`config.mk`:
```
export PLATFORM = ihp-sg13g2
export DESIGN_NAME = uart_rx
export DESIGN_NICKNAME = d
export VERILOG_FILES = /design/src/rtl/uart_rx.sv
export SDC_FILE = /design/constraint.sdc
export NUM_CORES = 1
export LEC_CHECK = 0
export ABC_CLOCK_PERIOD_IN_PS = 1700
export CORE_ASPECT_RATIO = 0.9
export CORE_UTILIZATION = 62
export DETAILED_ROUTE_END_ITERATION = 16
export DONT_BUFFER_PORTS = 1
export PLACE_DENSITY = 0.83
export SLEW_MARGIN = 20
export SYNTH_ARGS = -nofsm -noshare
export SYNTH_HDL_FRONTEND = slang
export SYNTH_SLANG_ARGS = --single-unit
```
`constraint.sdc`:
```
create_clock -name clk -period 1.7 [get_ports clk]
set_input_delay 0.17 -clock clk [delete_from_list [all_inputs] [get_ports clk]]
set_output_delay 0.17 -clock clk [all_outputs]
set_load 0.01 [all_outputs]
```
`src/rtl/uart_rx.sv`:
```
// Memory-mapped 8N1 UART receiver: 2-flop synchronized rx, mid-bit sampling FSM, small receive FIFO.
// Optional `define UART_RX_IRQ_EN adds a registered irq output.
module uart_rx #(
  parameter logic [2:0] DEVICE_ADDRESS = 3'b100,
  parameter int         CLKS_PER_BIT   = 87,
  parameter int         FIFO_DEPTH     = 4
) (
  input  logic        clk,
  input  logic        rst,
  input  logic [2:0]  device_select,
  input  logic [15:0] mmio_addr,
  input  logic [7:0]  mmio_data_in,
  input  logic        mmio_wr,
  input  logic        mmio_rd,
  input  logic        rx,
  output logic [7:0]  mmio_data_out
`ifdef UART_RX_IRQ_EN
  ,
  output logic        irq
`endif
);

  localparam int AW = $clog2(FIFO_DEPTH);
  localparam int CW = AW + 1;
  localparam logic [15:0] HALF_CNT = 16'(CLKS_PER_BIT / 2 - 1);
  localparam logic [15:0] FULL_CNT = 16'(CLKS_PER_BIT - 1);

  localparam logic [1:0] IDLE  = 2'd0;
  localparam logic [1:0] START = 2'd1;
  localparam logic [1:0] DATA  = 2'd2;
  localparam logic [1:0] STOP  = 2'd3;

  logic          rx_s1, rx_s2, rx_prev;
  logic [1:0]    state;
  logic [15:0]   cnt;
  logic [2:0]    bit_cnt;
  logic [7:0]    shreg;
  logic [1:0]    cr;
  logic          ovr, ferr;
  logic [7:0]    mem [FIFO_DEPTH];
  logic [AW-1:0] wptr, rptr;
  logic [CW-1:0] count;

  logic sel, rd_cr, rd_sr, rd_di, wr_cr;
  logic tick, empty, full;
  logic push_req, ferr_set, push, pop, ovr_set;
  logic unused_wr_bits;

  assign unused_wr_bits = ^mmio_data_in[7:2];

  // Synchronizer idles high so reset never looks like a start edge.
  always_ff @(posedge clk or posedge rst) begin
    if (rst) begin
      rx_s1   <= 1'b1;
      rx_s2   <= 1'b1;
      rx_prev <= 1'b1;
    end else begin
      rx_s1   <= rx;
      rx_s2   <= rx_s1;
      rx_prev <= rx_s2;
    end
  end

  assign sel   = (device_select == DEVICE_ADDRESS);
  assign rd_cr = sel && mmio_rd && (mmio_addr == 16'h0000);
  assign rd_sr = sel && mmio_rd && (mmio_addr == 16'h0001);
  assign rd_di = sel && mmio_rd && (mmio_addr == 16'h0004);
  assign wr_cr = sel && mmio_wr && (mmio_addr == 16'h0000);

  assign tick     = (cnt == 16'd0);
  assign empty    = (count == '0);
  assign full     = (count == CW'(FIFO_DEPTH));
  assign push_req = cr[0] && (state == STOP) && tick && rx_s2;
  assign ferr_set = cr[0] && (state == STOP) && tick && !rx_s2;
  assign pop      = rd_di && !empty;
  // A same-cycle pop frees the slot, so a full FIFO still accepts the push.
  assign push     = push_req && (!full || pop);
  assign ovr_set  = push_req && full && !pop;

  always_ff @(posedge clk or posedge rst) begin
    if (rst) begin
      state   <= IDLE;
      cnt     <= '0;
      bit_cnt <= '0;
      shreg   <= '0;
    end else if (!cr[0]) begin
      state <= IDLE;
    end else begin
      case (state)
        IDLE: if (rx_prev && !rx_s2) begin
          state <= START;
          cnt   <= HALF_CNT;
        end
        START: if (tick) begin
          if (!rx_s2) begin
            state   <= DATA;
            bit_cnt <= '0;
            cnt     <= FULL_CNT;
          end else begin
            state <= IDLE;
          end
        end else begin
          cnt <= cnt - 16'd1;
        end
        DATA: if (tick) begin
          shreg[bit_cnt] <= rx_s2;
          bit_cnt        <= bit_cnt + 3'd1;
          cnt            <= FULL_CNT;
          if (bit_cnt == 3'd7) state <= STOP;
        end else begin
          cnt <= cnt - 16'd1;
        end
        default: if (tick) state <= IDLE;
                 else      cnt   <= cnt - 16'd1;
      endcase
    end
  end

  always_ff @(posedge clk) begin
    if (push) mem[wptr] <= shreg;
  end

  always_ff @(posedge clk or posedge rst) begin
    if (rst) begin
      wptr  <= '0;
      rptr  <= '0;
      count <= '0;
    end else begin
      if (push) wptr <= wptr + 1'b1;
      if (pop)  rptr <= rptr + 1'b1;
      count <= count + CW'(push) - CW'(pop);
    end
  end

  // Sticky flags: a set in the same cycle as an SR read wins over the clear.
  always_ff @(posedge clk or posedge rst) begin
    if (rst) begin
      ovr  <= 1'b0;
      ferr <= 1'b0;
      cr   <= 2'b00;
    end else begin
      ovr  <= (ovr  && !rd_sr) || ovr_set;
      ferr <= (ferr && !rd_sr) || ferr_set;
      if (wr_cr) cr <= mmio_data_in[1:0];
    end
  end

  always_ff @(posedge clk or posedge rst) begin
    if (rst) begin
      mmio_data_out <= 8'h00;
    end else if (rd_cr) begin
      mmio_data_out <= {6'b0, cr};
    end else if (rd_sr) begin
      mmio_data_out <= {4'b0, ferr, ovr, full, !empty};
    end else if (rd_di) begin
      mmio_data_out <= empty ? 8'h00 : mem[rptr];
    end
  end

`ifdef UART_RX_IRQ_EN
  always_ff @(posedge clk or posedge rst) begin
    if (rst) irq <= 1'b0;
    else     irq <= cr[1] && (!empty || ovr || ferr);
  end
`endif

endmodule
```
==> results of run 1 <==
## repair_timing
action	in CTS	in global routing
setup buffers	0	3
setup endpoints to repair	0	23
hold buffers	5	0
endpoints found under the hold margin	6	0
gates resized for setup	0	3
## cell families (layout without fill, tap and decap cells)
logic type | count (synthesis) | count (layout) | synth area share, %
and+or+nand+nor | 136 | 136 | 16.74
DFF | 83 | 83 | 53.52
AOI/OAI and AO/OA | 72 | 72 | 9.240
muxes | 54 | 54 | 15.00
buffers and inverters | 50 | 94 | 4.634
xor gates and xnor gates | 4 | 4 | 0.7643
other | 1 | 32 | 0.09554
## tightest hold or removal path, stage by stage
cell and delay, ns:
o21ai_1 0.06, nand4_1 0.05, o21ai_1 0.05
## how the worst max path moves through the flow
stage,cells past startpoint,to
after floorplan,9,mem[3][0]$_DFFE_PP_
final,8,mem[3][7]$_DFFE_PP_
after global placement,8,mem[3][7]$_DFFE_PP_
after CTS,8,mem[3][7]$_DFFE_PP_
after detailed placement,8,mem[3][7]$_DFFE_PP_
after global routing,8,mem[3][2]$_DFFE_PP_
## power breakdown
part           switching [W]  internal [W]   total, W
clock               0.000520      0.000732    0.00125
combinational      0.0000332     0.0000131  0.0000463
sequential       0.000000948       0.00263    0.00263
## per-layer routing
metal	up-vias	GRT usage, %
Metal5	-	0
Metal4	2	0.06573
Metal3	96	12.61
Metal2	1334	20.64
Metal1	1573	-
## state kept, by name, indices dropped and copies added (netlist names)
| register | flops |
|---|---|
| mem | 32 |
| cnt | 16 |
| mmio_data_out | 8 |
| shreg | 8 |
| bit_cnt | 3 |
| count | 3 |
| cr | 2 |
| rptr | 2 |
| state | 2 |
| wptr | 2 |
| ferr | 1 |
| ovr | 1 |
| rx_prev | 1 |
| rx_s1 | 1 |
| rx_s2 | 1 |
## stage by stage
stage          setup TNS, ns  hold WS [ns]  worst slack, ns  cell area, um^2  total power [W]
6_report                   0       0.02669          0.09211             8428         0.003928
5_1_grt            -0.001897      0.007791        -0.001897             8428         0.004039
4_1_cts                    0      0.008579          0.04957             8392         0.003950
3_5_place_dp               0        0.1842          0.07415             7847         0.002695
3_3_place_gp               0        0.1868           0.1237             7847         0.002693
2_1_floorplan              0        0.1836           0.2722             7822         0.002689
## cells in the final DEF (no fill, tap or decap), drive strengths merged, types with 6 or more instances in the layout
cell type	count
nand2b	9
a21oi	19
nand3	16
o21ai	38
inv	39
nor2	26
nor3	12
buf	50
nor4	10
a22oi	6
nand2	29
a21o	9
mux2	46
mux4	8
and2	9
tiehi	32
dfrbpq	83
nor2b	10
## layout make-up
type,instances,share of cell area (%)
clock inverters,13,0.8396
flip-flops and latches,83,48.25
repair buffers,38,4.069
clock buffers,17,4.650
tie cells,32,2.756
inverters,26,1.679
multi-input cells,266,37.76
==> results.sh, run 1 <==
export IMPL_fmax_mhz=621.9
export IMPL_core_rowCount=27
export IMPL_wl_metal3_um=5358
export IMPL_first_global_vias=3054
export IMPL_wl_metal4_um=433
export IMPL_synth_cell_area_um2=7597
export IMPL_ff2ff_path_depth=8
export IMPL_nFillCells=476
export IMPL_firstDrtPassIters=4
export IMPL_cp_cell_sequence="nor4_2 -> nand3_1 -> buf_2 -> or4_1 -> a21oi_2 -> nand3_1 -> buf_2 -> mux2_1"
export IMPL_r2r_end="mem[3][7]$_DFFE_PP_"
export IMPL_hold_path_cell_count=3
export IMPL_grt_max_degree=17
export IMPL_synth_area_leaders="dfrbpq_1 (54%), mux2_1 (11%), o21ai_1 (4.5%)"
export IMPL_drv_fanout=1
export IMPL_clk_latency_ns=0.34
export IMPL_cap_violations=0
export IMPL_post_route_period_util_pct=94.58
export IMPL_nNetsFinal=496
export IMPL_worst_slew_pin_slew_ns=0.4043
export IMPL_core_um2=11860
export IMPL_violations="max-fanout violations"
export IMPL_die_area_um2=21240
export IMPL_relSlewSlack_pct=83.88
export IMPL_n_tap_cell=0
export IMPL_drc=0
export IMPL_status="complete, but fails checks"
export IMPL_crit_buf_inv=2
export IMPL_p_leak_nw=272.7
export IMPL_utilization_pct=71.09
export IMPL_p_per_area_nw_per_um2=466.1
export IMPL_critPathRequiredTime_ns=1.92
export IMPL_regToRegSetupSlack_ns=0.09
export IMPL_clkTransAtPathRegs_ns=0.03
export IMPL_start_util_pct=64.08
export IMPL_io_pins=40
export IMPL_drt_iter0_markers=231
export IMPL_synth_top_area_cell="dfrbpq_1"
export IMPL_peakVddDrop_uv=10900
export IMPL_portBuffers=0
export IMPL_final_max_slew_violation_count=0
export IMPL_crit_path_end_kind="flop"
export IMPL_synthFlopType="dfrbpq_1"
export IMPL_vias=3005
export IMPL_die_w_um=151.7
export IMPL_slowest_stage="or4_1"
export IMPL_drive_above_1_share_pct=6.947
export IMPL_synth_most_common_cell="dfrbpq_1"
export IMPL_ys_types=31
export IMPL_cts_path_max_buffers=2
export IMPL_multiInputGateArea_um2=3182
export IMPL_post_dp_hpwl_um=8835
export IMPL_path_delay_family="simple AND/OR/NAND/NOR gates"
export IMPL_finalCriticalPeriod_ns=1.608
export IMPL_critPathMaxStageDelay_ns=0.30
export IMPL_startpoint="cnt[12]$_DFFE_PP0P_"
export IMPL_finalClockSkew_ns=0.007002
export IMPL_routedLengthmetal2_um=6054
export IMPL_finalSetupViolCount=0
export IMPL_crit_arrival_ns=1.83
export IMPL_routedWlPerCell_um=24.96
export IMPL_antenna_cells=0
export IMPL_clock_sinks=83
export IMPL_min_path_type="input pin to flop"
export IMPL_grt_antenna_before_repair=0
export IMPL_min_to="mmio_data_out[1]$_DFFE_PP0P_"
export IMPL_cts_tree="done"
export IMPL_rr_startpoint="cnt[12]$_DFFE_PP0P_"
export IMPL_highest_layer="Metal5"
export IMPL_cts_htree_levels=4
export IMPL_wl_um=11850
export IMPL_gp_congestion=0.5323
export IMPL_critPathLaunchType="flop"
export IMPL_grt_pass1_wl_um=19450
export IMPL_synth_commonest_cells="dfrbpq_1 (83), mux2_1 (46), o21ai_1 (38), nand2_1 (29), inv_1 (26)"
export IMPL_ys_seq_elements=83
export IMPL_yosysTopAreaCellShare_pct=53.52
export IMPL_syn_avg_cell_area_um2=18.99
export IMPL_fin_cells=475
export IMPL_finalHoldViolCount=0
export IMPL_grt_use_total_pct=8.059
export IMPL_path_class="flop to flop"
export IMPL_die_h_um=140.0
export IMPL_hold_path_startpoint="mmio_addr[2]"
export IMPL_antenna_left=0
export IMPL_netlist_instances=400
export IMPL_cts_root_buf="buf_4"
export IMPL_dpl_cell_count=437
export IMPL_grt_overflow_total=0
export IMPL_synth_warnings=1
export IMPL_vias_per_cell=6.326
export IMPL_yosysSeqAreaShare_pct=53.52
export IMPL_cts_made_buffers=17
export IMPL_seqCellArea_um2=4066
export IMPL_critPathMaxFanout=8
export IMPL_syn2layout_area_growth_pct=10.94
Note: power is estimated with default switching activity, not from simulation.
==> inputs of run 2 (changes only) <==
- CELL_PAD_IN_SITES_DETAIL_PLACEMENT: default -> 1
- CELL_PAD_IN_SITES_GLOBAL_PLACEMENT: default -> 1
- CORE_UTILIZATION: 62 -> 51
- PLACE_DENSITY: 0.83 -> 0.84
==> results.sh, run 2 (synthesized netlist as in run 1, its figures left out) <==
export IMPL_crit_path_end_kind="flop"
export IMPL_cp_cell_sequence="nor4_2 -> nand3_1 -> buf_2 -> or4_1 -> a21oi_2 -> nand3_1 -> buf_2 -> mux2_1"
export IMPL_path_class="flop to flop"
export IMPL_firstDrtPassIters=4
export IMPL_routedLengthmetal2_um=7766
export IMPL_setup_tns_ns=0
export IMPL_cts_root_buf="buf_4"
export IMPL_syn2layout_area_growth_pct=11.99
export IMPL_total_power_w=0.003942
export IMPL_final_common_cell="dfrbpq_1"
export IMPL_crit_arrival_ns=1.82
export IMPL_worst_slew_pin_slew_ns=0.4554
export IMPL_regMostFlops="mem"
export IMPL_final_max_slew_violation_count=0
export IMPL_critPathRequiredTime_ns=1.92
export IMPL_grt_antenna_before_repair=0
export IMPL_first_global_vias=3318
export IMPL_grt_pass1_wl_um=22360
export IMPL_reg_top3="mem: 32 flops, cnt: 16 flops"
export IMPL_drc=0
export IMPL_fmax_mhz=626.6
export IMPL_grt_use_total_pct=8.093
export IMPL_cts_made_buffers=17
export IMPL_grt_overflow_total=0
export IMPL_wl_um=13980
export IMPL_min_path_type="input pin to flop"
export IMPL_peakVddDrop_uv=3590
export IMPL_n_tap_cell=0
export IMPL_portBuffers=0
export IMPL_violations="max-fanout violations"
export IMPL_start_util_pct=52.27
export IMPL_dpl_cell_count=440
export IMPL_relSlewSlack_pct=81.84
export IMPL_utilization_pct=58.54
export IMPL_crit_buf_inv=2
export IMPL_io_pins=40
export IMPL_critPathMaxStageDelay_ns=0.25
export IMPL_die_area_um2=24680
export IMPL_slowest_stage="or4_1"
export IMPL_clock_sinks=83
export IMPL_mostFrequentLayoutCells="dfrbpq_1 (83), mux2_1 (46), inv_1 (39), o21ai_1 (38), tiehi (32)"
export IMPL_finalHoldViolCount=0
export IMPL_finalSetupViolCount=0
export IMPL_design_area_um2=8508
export IMPL_status="complete, but fails checks"
export IMPL_p_per_area_nw_per_um2=463.3
export IMPL_finalCriticalPeriod_ns=1.596
export IMPL_vias_per_cell=6.369
export IMPL_gp_congestion=0.4441
export IMPL_grt_max_degree=17
export IMPL_die_h_um=150.8
export IMPL_critPathMaxFanout=8
export IMPL_cts_htree_levels=4
export IMPL_post_dp_hpwl_um=10070
export IMPL_antenna_cells=0
export IMPL_multiInputGateArea_um2=3184
export IMPL_post_route_period_util_pct=93.87
export IMPL_die_w_um=163.7
export IMPL_p_leak_nw=374.9
export IMPL_cap_violations=0
export IMPL_antenna_left=0
export IMPL_path_delay_family="simple AND/OR/NAND/NOR gates"
export IMPL_wl_metal3_um=5963
export IMPL_core_um2=14530
export IMPL_cts_tree="done"
export IMPL_fin_cells=482
export IMPL_core_rowCount=30
export IMPL_wl_metal4_um=251
export IMPL_drv_fanout=1
export IMPL_finalClockSkew_ns=0.004659
export IMPL_placed_area_um2=7898
export IMPL_nFillCells=899
export IMPL_largest_register_ffs=32
export IMPL_drt_iter0_markers=151
export IMPL_clkTransAtPathRegs_ns=0.04
export IMPL_drive_above_1_share_pct=7.884
export IMPL_nNetsFinal=503
export IMPL_clk_latency_ns=0.34
export IMPL_critPathLaunchType="flop"
export IMPL_vias=3070
export IMPL_seqCellArea_um2=4066
export IMPL_cts_path_max_buffers=2
export IMPL_routedWlPerCell_um=29.01
export IMPL_regToRegSetupSlack_ns=0.10
-- run 2: routing by layer --
layer | part of all wire, % | vias to the layer above | global-route usage (%)
Metal4 | 1.8 | 0 | 0
Metal2 | 56 | 1435 | 21.43
Metal5 | 0 | - | 0
Metal3 | 43 | 38 | 12.07
Metal1 | - | 1597 | -
-- run 2: worst paths after layout --
| kind | depth (start not counted) | to | from |
|---|---|---|---|
| hold / removal | 3 | mmio_data_out[2]$_DFFE_PP0P_ | mmio_addr[2] |
| max in group asynchronous | 3 | mmio_data_out[5]$_DFFE_PP0P_ | rst |
| hold reg to reg | 0 | rx_s2$_DFF_PP1_ | rx_s1$_DFF_PP1_ |
| min in group asynchronous | 1 | count[1]$_DFF_PP0_ | rst |
| setup reg to reg | 8 | mem[3][1]$_DFFE_PP_ | cnt[12]$_DFFE_PP0P_ |
| setup / recovery | 8 | mem[3][1]$_DFFE_PP_ | cnt[12]$_DFFE_PP0P_ |
-- run 2: timing repair --
| action | in CTS | in global routing |
|---|---|---|
| endpoints found under the hold margin | 6 | 0 |
| pin swaps | 0 | 3 |
| gates resized for setup | 1 | 2 |
| hold buffers | 4 | 0 |
| setup buffers | 0 | 8 |
| endpoints found under the setup margin | 1 | 49 |
-- run 2: where the power goes --
part / switching (W) / internal, W / total (W)
clock network: 0.000532 / 0.000733 / 0.00127
logic: 0.0000343 / 0.0000123 / 0.0000467
registers: 0.00000114 / 0.00263 / 0.00263
-- run 2: layout make-up --
class,instances,area share [%]
inverters,26,1.663
multi-input cells,266,37.43
clock inverters,13,0.8317
repair buffers,45,4.948
clock buffers,17,4.607
tie cells,32,2.730
flip-flops and latches,83,47.79
-- run 2: stage by stage --
step           worst slack [ns]  hold WS [ns]
2_1_floorplan            0.2722        0.1836
3_3_place_gp             0.1130        0.1871
3_5_place_dp            0.01575        0.1882
4_1_cts                 0.06609       0.01442
5_1_grt                -0.01072       0.01167
6_report                 0.1041       0.03601
-- run 2: worst register-to-register path: stages, from the launching register on --
cell      delay, ns
dfrbpq_1       0.21
nor4_2         0.17
nand3_1        0.11
buf_2          0.14
or4_1          0.25
a21oi_2        0.13
nand3_1        0.13
buf_2          0.18
mux2_1         0.17
